--- config.mk ---
export PLATFORM = ihp-sg13g2
export DESIGN_NAME = mips32_reg_dump
export DESIGN_NICKNAME = d
export VERILOG_FILES = /design/src/rtl/mips32_pkg.sv /design/src/rtl/mips32_reg_dump.sv
export SDC_FILE = /design/constraint.sdc
export NUM_CORES = 1
export LEC_CHECK = 0
export ABC_AREA = 1
export BUFFER_PORTS_ARGS = -buffer_cell sg13g2_buf_2
export CAP_MARGIN = 20
export CORE_MARGIN = 24
export CORE_UTILIZATION = 55
export CTS_BUF_LIST = sg13g2_buf_8 sg13g2_buf_16
export DETAILED_ROUTE_END_ITERATION = 8
export PLACE_DENSITY = 0.92
export SYNTH_ARGS = -nofsm -noshare
export SYNTH_HDL_FRONTEND = slang
export SYNTH_SLANG_ARGS = --single-unit
--- constraint.sdc ---
create_clock -name clk1 -period 2 [get_ports clk1]
set_input_delay 0.3 -clock clk1 [delete_from_list [all_inputs] [get_ports clk1]]
set_output_delay 0.3 -clock clk1 [all_outputs]
set_load 0.05 [all_outputs]
--- src/rtl/mips32_pkg.sv ---
// Shared MIPS32 definitions: datapath widths, register count and dump FSM types.
package mips32_pkg;

  localparam int unsigned WORD_W     = 32;
  localparam int unsigned REG_ADDR_W = 5;
  localparam int unsigned NUM_REGS   = 32;

  // Register-dump controller states.
  typedef enum logic [1:0] {
    ST_IDLE = 2'd0,
    ST_READ = 2'd1,
    ST_HOLD = 2'd2,
    ST_DONE = 2'd3
  } dump_state_t;

  // One dump beat as presented to the consumer.
  typedef struct packed {
    logic [REG_ADDR_W-1:0] addr;
    logic [WORD_W-1:0]     data;
    logic                  last;
  } dump_beat_t;

endpackage : mips32_pkg

--- src/rtl/mips32_reg_dump.sv ---
// Register-file dump engine: on a CPU halt edge or a manual start, walks
// registers FIRST_REG..LAST_REG and streams each one out as a valid/ready beat.
module mips32_reg_dump
  import mips32_pkg::*;
#(
  parameter int unsigned FIRST_REG = 0,
  parameter int unsigned LAST_REG  = 31
) (
  input  logic                  clk1,
  input  logic                  rst_n,
  input  logic                  halted,
  input  logic                  start,
  output logic [REG_ADDR_W-1:0] rf_rd_addr,
  input  logic [WORD_W-1:0]     rf_rd_data,
  output logic                  out_valid,
  input  logic                  out_ready,
  output logic [REG_ADDR_W-1:0] out_addr,
  output logic [WORD_W-1:0]     out_data,
  output logic                  out_last,
  output logic                  busy,
  output logic                  done
);

  localparam logic [REG_ADDR_W-1:0] FIRST_IDX = REG_ADDR_W'(FIRST_REG);
  localparam logic [REG_ADDR_W-1:0] LAST_IDX  = REG_ADDR_W'(LAST_REG);

  dump_state_t           state;
  logic [REG_ADDR_W-1:0] index;
  logic                  prev_halted;
  logic                  armed;
  logic                  valid_q;
  logic                  busy_q;
  logic                  done_q;
  dump_beat_t            beat;
  logic                  trigger_c;

  // A halt edge only counts once the edge detector has seen one live sample
  // after reset, so a halted level already high out of reset cannot fire.
  assign trigger_c = start | (halted & ~prev_halted & armed);

  // Read address follows the walking index in every state.
  assign rf_rd_addr = index;

  assign out_valid = valid_q;
  assign out_addr  = beat.addr;
  assign out_data  = beat.data;
  assign out_last  = beat.last;
  assign busy      = busy_q;
  assign done      = done_q;

  // Dump FSM with registered outputs; synchronous active-low reset.
  always_ff @(posedge clk1) begin
    if (!rst_n) begin
      state       <= ST_IDLE;
      index       <= FIRST_IDX;
      prev_halted <= 1'b0;
      armed       <= 1'b0;
      valid_q     <= 1'b0;
      busy_q      <= 1'b0;
      done_q      <= 1'b0;
      beat        <= '0;
    end else begin
      prev_halted <= halted;
      armed       <= 1'b1;
      case (state)
        ST_IDLE: begin
          if (trigger_c) begin
            state  <= ST_READ;
            index  <= FIRST_IDX;
            busy_q <= 1'b1;
          end
        end
        ST_READ: begin
          beat.addr <= index;
          beat.data <= rf_rd_data;
          beat.last <= (index == LAST_IDX);
          valid_q   <= 1'b1;
          state     <= ST_HOLD;
        end
        ST_HOLD: begin
          // Beat stays frozen until the consumer takes it.
          if (out_ready) begin
            valid_q   <= 1'b0;
            beat.last <= 1'b0;
            if (beat.last) begin
              state  <= ST_DONE;
              busy_q <= 1'b0;
              done_q <= 1'b1;
            end else begin
              index <= index + REG_ADDR_W'(1);
              state <= ST_READ;
            end
          end
        end
        ST_DONE: begin
          // Wait for both request sources to drop before re-arming.
          if (!halted && !start) begin
            state  <= ST_IDLE;
            done_q <= 1'b0;
          end
        end
        default: begin
          state   <= ST_IDLE;
          valid_q <= 1'b0;
          busy_q  <= 1'b0;
          done_q  <= 1'b0;
        end
      endcase
    end
  end

endmodule : mips32_reg_dump

# After elaboration in Yosys (flattened, before gate mapping)
# Index checks and enable logic that the tools add are counted.
# word_totals
out_inout_bits	46
in_bits	37
regBits	50
# classes
reduce_logical	12
mux	21
eq_ne	9
n_addsub	1
n_bitwise	4
# ops
cell	n
two-way mux 5 bit	3
AND reduction 4 bit	3
!= test 2 bit, second input constant	5
one-hot mux 5 bit (2 select lines)	1
two-way mux 1 bit	8
two-way mux 2 bit	4
one-hot mux 1 bit (2 select lines)	4
one-hot mux 2 bit (4 select lines)	1
nonzero test 2 bit	3
adder 5 x 1 -> 5 bit, second input constant	1
== test 5 bit, second input constant	1
== test 2 bit, second input constant	2
AND reduction 3 bit	1
bitwise AND 1 bit	2
== test 2 x 1 -> 1 bit, second input constant	1
zero test 1 bit	2
zero test 2 bit	1
AND reduction 2 bit	1
logical AND 1 bit	1
inverter 1 bit	1
OR 1 bit	1

# Longest topological paths before layout
# Gate-level depths: netlist of the first run.
# depth
word_depth	6
mapped_depth	9
depth_no_buf	9

# Least setup slack after synthesis of the first run
# No wires, ideal clock.
# synth_timing
path_type	flip-flop to flip-flop
start	reg index[1] (netlist: rf_rd_addr[1])
end	reg index[4] (netlist: rf_rd_addr[4])
t_required_ns	1.882
path_stages_with_launch	8
synth_period_minus_slack_ns	0.962
slack_ns	1.038
arrival_time_ns	0.844
setup_time_ns	0.118
cell_sequence	dfrbpq_1 nand3_1 nor2_2 nand2_1 nand2_1 nand3_1 nand2_1 nor2_1
# synth_via
elab_chain_cells	4
# synth_lines
item	line	source
start: declaration	mips32_reg_dump.sv:28	logic [REG_ADDR_W-1:0] index;
start signal: assignment	mips32_reg_dump.sv:90	index <= index + REG_ADDR_W'(1);
adder 5 x 1 -> 5 bit	mips32_reg_dump.sv:90	
two-way mux 5 bit	mips32_reg_dump.sv:85	if (beat.last) begin
two-way mux 5 bit	mips32_reg_dump.sv:82	if (out_ready) begin
one-hot mux 5 bit (2 select lines)	mips32_reg_dump.sv:65	case (state)
# Every way passes these cells. The select of a mux whose other input is x is not followed.
# A chain may end at the register's enable or synchronous reset.

# Worst setup path after layout of the first run
# layout_timing
start	reg state[0]
end	reg beat, in the netlist out_data[26]
# layout_via
elab_chain_cells	1
# layout_lines
item	line	source
start: declaration	mips32_reg_dump.sv:27	dump_state_t state;
start signal: assignment	mips32_reg_dump.sv:54	state <= ST_IDLE;
start signal: assignment	mips32_reg_dump.sv:68	state <= ST_READ;
start signal: assignment	mips32_reg_dump.sv:78	state <= ST_HOLD;
== test 2 x 1 -> 1 bit	mips32_reg_dump.sv:65	
end: declaration	mips32_reg_dump.sv:34	dump_beat_t beat;
# Every way passes these cells.

==> flow_summary.json, run 1 <==
{
  "report.power.total_uw": 2700,
  "fp.dieW_um": 134,
  "final_nets": 431,
  "wl_metal4_um": 199,
  "cp.arrival_ns": 1.38,
  "grt_pass1_vias": 1995,
  "syn_inst": 248,
  "tightest_slew_ns": 0.247,
  "ioPinCount": 83,
  "min_path_type": "input pin to flop",
  "route.detailed.wl_per_inst_um": 21.6,
  "grt_pass1_wl_mm": 13.0,
  "ys_seq_elements": 50,
  "drv_cap": 0,
  "finalCritPeriodShare_pct": 66.4,
  "num_rows": 22,
  "clock-skew-final_ns": 0.00263,
  "ant_nets": 0,
  "grt_overflow": 0,
  "final_area_sq_um": 5420,
  "multiInputGateArea_sq_um": 1230,
  "antenna_found_initial": 0,
  "peakVddDrop_mv": 9.42,
  "clkLatencyLatePin_ns": 0.17,
  "via_count": 1993,
  "ys_types": 20,
  "crit_required_ns": 2.05,
  "critPathLaunch": "state[0]$_SDFFE_PN0P_",
  "grt_max_degree": 9,
  "setup_ws_ns": 0.671,
  "finalMaxSlewViolations": 0,
  "period_needed_ns": 1.33,
  "placed_area_sq_um": 5180,
  "critPathMaxFanout": 8,
  "yosys.area.top_type": "dfrbpq_1",
  "rsz0062_at_grt": "no",
  "gp_congestion": 0.528,
  "die_area_sq_um": 18000,
  "outcome": "finished, final reports clean",
  "cts.clk_slew.worst_paths_ns": 0.03,
  "viasPerCell": 5.01,
  "critPathLaunchType": "flop",
  "cp-end-kind": "flop",
  "cts_buffers": 9,
  "syn_to_final_growth_pct": 33.3,
  "wl_metal2_mm": 4.79,
  "n_antenna_cell": 0,
  "drtIter0Drc": 104,
  "seq_area_sq_um": 2450,
  "coreArea_sq_um": 7150,
  "hold_buffers": 0,
  "synth-seq-area-share_pct": 60.2,
  "crit_type": "flop to flop",
  "start_util_pct": 56.9,
  "cts_resized": 0,
  "maxSlewHeadroom_pct": 90.1,
  "synth_area_leaders": "dfrbpq_1 60%, a21oi_1 11%, o21ai_1 8.9%",
  "tritoncts": "done",
  "fp.dieH_um": 134,
  "synth_top_area_share_pct": 60.2,
  "finalSetupViolations": 0,
  "hold_violations": 0,
  "grt_usage_pct": 6.71,
  "drv_fanout": 0,
  "fill_cells": 302,
  "drc": 0,
  "yosys_most_used_dff": "dfrbpq_1",
  "cts.sinks": 50,
  "h-tree-depth": 3,
  "dr.pass1.iters": 4,
  "post-place-ws_ns": 0.696,
  "io_buffers": 82,
  "p_leak_uw": 0.143,
  "r2r_start": "state[0]$_SDFFE_PN0P_",
  "hold_start": "rst_n",
  "dr_wl_metal3_mm": 3.61,
  "avgSynthCellArea_sq_um": 16.4,
  "drive_gt1_share_pct": 25.6,
  "clockBufferDepth": 2,
  "routed_wl_mm": 8.60,
  "root_buffer": "buf_8",
  "netlist_area_sq_um": 4070,
  "n_tap_cell": 0,
  "hpwlAfterDp_mm": 7.16,
  "powerDensity_nw_per_um2": 497,
  "yosys_warnings": 1,
  "tns_ns": 0,
  "achievable-frequency_mhz": 753,
  "cts_setup_buffers": 0
}
==> layout by cell type (no fill, tap or decap), types with 2 or more instances in the layout <==
cell type   n
buf_8       9
nor2_2      2
and2_1      2
o21ai_1    40
nand3_1     9
nor2b_1     2
a21oi_1    48
tiehi      50
nand2_1    17
nor2_1      7
inv_1      49
inv_4       2
nand4_1     3
dfrbpq_1   50
nand2_2     4
buf_2      84
buf_1      16
nor3_1      2
==> cells by family (layout without fill, tap and decap cells) <==
| group | after synthesis | in the layout | synth area share, % |
|---|---|---|---|
| AOI/OAI and AO/OA | 88 | 88 | 19.6 |
| and+or+nand+nor | 50 | 50 | 10.6 |
| DFF | 50 | 50 | 60.2 |
| buffers and inverters | 59 | 160 | 9.37 |
| other | 1 | 50 | 0.178 |
==> sequential cells by signal (all words and copies together), names as in the netlist <==
signal and count:
prev_halted 1, rf_rd_addr 5, out_last 1, armed 1, out_data 32, done 1, out_valid 1, busy 1
state 2, out_addr 5
==> metal layers <==
layer,global-route usage (%),vias to the layer above,share of wire (%)
Metal1,-,1096,-
Metal2,17.9,860,56
Metal3,9.93,37,42
Metal4,0,0,2.3
Metal5,0,-,0
==> stage by stage <==
step                      instances  hold WS [ns]  util [%]
after floorplan                 297         0.332         -
after global placement          383         0.291      72.4
after detailed placement        383         0.305      72.4
after CTS                       398         0.238      75.9
after global routing            398         0.235      75.9
final                           398         0.247      75.9
==> worst paths after layout <==
| kind | endpoint | slack [ns] | depth (start not counted) |
|---|---|---|---|
| worst min-delay path | armed$_DFF_P_ | 0.25 | 1 |
| worst min register to register | busy$_SDFFE_PN0P_ | 0.31 | 2 |
| worst max register to register | out_data[26]$_SDFFE_PN0P_ | 0.67 | 7 |
| worst max-delay path | out_data[26]$_SDFFE_PN0P_ | 0.67 | 7 |
==> critical path: stages, from the launching register on <==
cell	delay [ns]
dfrbpq_1	0.24
inv_4	0.06
nor2_1	0.21
buf_1	0.20
buf_2	0.16
buf_1	0.18
o21ai_1	0.09
a21oi_1	0.07
==> cell usage after synthesis (2+ instances only) <==
library cell	n
nand2_2	4
inv_1	43
dfrbpq_1	50
nand3_1	9
a21oi_1	48
and2_1	2
nor2b_1	2
inv_4	2
o21ai_1	40
nor2_2	2
nand4_1	3
buf_2	9
buf_1	4
nor3_1	2
nor2_1	7
nand2_1	17
==> cell type report <==
class | count | area share, %
Sequential cell | 50 | 45.2
Multi-Input combinational cell | 138 | 22.7
Timing Repair Buffer | 100 | 16.2
Tie cell | 50 | 6.69
Inverter | 45 | 4.72
Clock buffer | 9 | 3.92
Clock inverter | 6 | 0.602
==> power by group <==
| group | switching (uW) | internal [uW] |
|---|---|---|
| logic | 386 | 153 |
| registers | 48.7 | 1530 |
| clock network | 242 | 340 |
| total | 677 | 2020 |
No activity file was read; power rests on OpenSTA's default activity.
==> run 2, diff against run 1 <==
--- a/config.mk
+++ b/config.mk
@@ -9,10 +9,10 @@
 export BUFFER_PORTS_ARGS = -buffer_cell sg13g2_buf_2
 export CAP_MARGIN = 20
 export CORE_MARGIN = 24
-export CORE_UTILIZATION = 55
+export CORE_UTILIZATION = 46
 export CTS_BUF_LIST = sg13g2_buf_8 sg13g2_buf_16
 export DETAILED_ROUTE_END_ITERATION = 8
-export PLACE_DENSITY = 0.92
+export PLACE_DENSITY = 0.83
 export SYNTH_ARGS = -nofsm -noshare
 export SYNTH_HDL_FRONTEND = slang
 export SYNTH_SLANG_ARGS = --single-unit
==> constraint.sdc (replaced) <==
create_clock -name clk1 -period 1.2 [get_ports clk1]
set_input_delay 0.18 -clock clk1 [delete_from_list [all_inputs] [get_ports clk1]]
set_output_delay 0.18 -clock clk1 [all_outputs]
set_load 0.05 [all_outputs]
==> flow_summary.json, run 2 (synthesis results as in run 1) <==
{
  "p_seq_share_pct": 58.1,
  "largest_reg_flops": 32,
  "cts_buffers": 9,
  "clockBufferDepth": 2,
  "finalCritPeriodShare_pct": 86.2,
  "route.detailed.wl_per_inst_um": 21.6,
  "die_area_sq_um": 20200,
  "critical_path_buf_inv_count": 3,
  "period_needed_ns": 1.03,
  "drv_fanout": 0,
  "stdcell_count": 404,
  "hold_buffers": 0,
  "finalSetupViolations": 0,
  "syn_to_final_growth_pct": 34.3,
  "critical-path-slowest-cell": "dfrbpq_1",
  "achievable-frequency_mhz": 967,
  "antenna_found_initial": 0,
  "grt_max_degree": 9,
  "maxSlewHeadroom_pct": 90.7,
  "n_tap_cell": 0,
  "crit_type": "flop to flop",
  "routed_wl_mm": 8.72,
  "via_count": 1951,
  "tns_ns": 0,
  "min_path_type": "input pin to flop",
  "root_buffer": "buf_8",
  "io_buffers": 82,
  "coreArea_sq_um": 8490,
  "final_nets": 437,
  "gp_congestion": 0.532,
  "pwr-share-clk_pct": 21.7,
  "drc": 0,
  "dp_cells": 389,
  "power.switching_uw": 1140,
  "grt_usage_pct": 6.08,
  "tightest_slew_ns": 0.234,
  "grt_pass1_vias": 2045,
  "final_area_sq_um": 5460,
  "placed_area_sq_um": 5220,
  "grt_pass1_wl_mm": 13.2,
  "drtIter0Drc": 73,
  "n_antenna_cell": 0,
  "critPathMaxFanout": 8,
  "cpMostUsedCell": "buf_1",
  "worst_path_largest_cell_delay_ns": 0.23,
  "hpwlAfterDp_mm": 7.29,
  "crit_path_cell_trace": "inv_4, nor2_1, buf_1, buf_1, o21ai_1, a21oi_1",
  "cp.arrival_ns": 1.08,
  "critPathLaunchType": "flop",
  "cts.sinks": 50,
  "viasPerCell": 4.83,
  "cts.clk_slew.worst_paths_ns": 0.03,
  "h-tree-depth": 3,
  "fill_cells": 453,
  "dr.pass1.iters": 4,
  "outcome": "finished, final reports clean",
  "ioPinCount": 83,
  "finalMaxSlewViolations": 0,
  "grt_overflow": 0,
  "tritoncts": "done",
  "multiInputGateArea_sq_um": 1230,
  "final_cell_mix": "82 x buf_2, 50 x dfrbpq_1, 50 x tiehi",
  "fp.dieW_um": 142,
  "p_int_uw": 3370,
  "drive_gt1_share_pct": 24.8,
  "cp-end-kind": "flop",
  "final_common_cell": "buf_2",
  "report.power.total_uw": 4520,
  "clock-skew-final_ns": 0.00234,
  "cts_setup_buffers": 0,
  "clkLatencyLatePin_ns": 0.17,
  "fp.dieH_um": 142,
  "crit_family": "buffers and inverters",
  "seq_area_sq_um": 2450,
  "powerDensity_nw_per_um2": 827,
  "crit_required_ns": 1.25,
  "peakVddDrop_mv": 8.22,
  "num_rows": 24,
  "rsz0062_at_grt": "no",
  "ant_nets": 0,
  "switching_share_pct": 25.3,
  "start_util_pct": 47.9,
  "cts_resized": 0,
  "p_leak_uw": 0.215,
  "combPwrFrac_pct": 20.2,
  "drv_cap": 0,
  "hold_slack_ns": 0.169,
  "hold_violations": 0
}
run 2: cell types whose count changed in the layout (fill, tap and decap cells not counted):
| cell | change |
|---|---|
| buf_1 | +8 |
| buf_2 | -2 |
run 2: power by group through the flow:
stage | Clock [uW] | Combinational (uW) | Sequential (uW)
detailed placement | 0 | 914 | 2650
finish | 980 | 911 | 2620
global placement | 0 | 893 | 2640
CTS | 997 | 916 | 2630
global route | 1060 | 988 | 2640
floorplan | 0 | 297 | 2960
run 2: per-stage QoR:
stage          util (%)  setup slack [ns]
3_5_place_dp       61.4             0.177
4_1_cts            64.3             0.167
3_3_place_gp       61.4             0.199
2_1_floorplan         -             0.238
5_1_grt            64.3            0.0388
6_report           64.3             0.166
run 2: layout make-up:
type,instances,share of cell area (%)
clock inverters,6,0.598
flip-flops and latches,50,44.9
multi-input cells,138,22.5
clock buffers,9,3.89
tie cells,50,6.64
repair buffers,106,16.8
inverters,45,4.68
run 2: final timing paths:
kind | from | end | slack [ns] | depth (start not counted)
worst max-delay path | state[0]$_SDFFE_PN0P_ | out_data[3]$_SDFFE_PN0P_ | 0.17 | 6
worst min register to register | done$_SDFFE_PN0P_ | done$_SDFFE_PN0P_ | 0.31 | 2
worst max register to register | state[0]$_SDFFE_PN0P_ | out_data[3]$_SDFFE_PN0P_ | 0.17 | 6
worst min-delay path | halted | prev_halted$_SDFF_PN0_ | 0.17 | 3
run 2: worst reg2reg max path: stages (launching register included):
cell and delay [ns]:
dfrbpq_1 0.23, inv_4 0.05, nor2_1 0.09, buf_1 0.18
buf_1 0.20, o21ai_1 0.09, a21oi_1 0.07
run 2: routing by layer:
| metal | part of all wire (%) | track usage [%] | wire (um) | up-vias |
|---|---|---|---|---|
| Metal1 | - | - | - | 1104 |
| Metal2 | 52 | 14.5 | 4560 | 825 |
| Metal3 | 47 | 10.3 | 4090 | 22 |
| Metal4 | 0.87 | 0 | 76 | 0 |
| Metal5 | 0 | 0 | 0 | - |
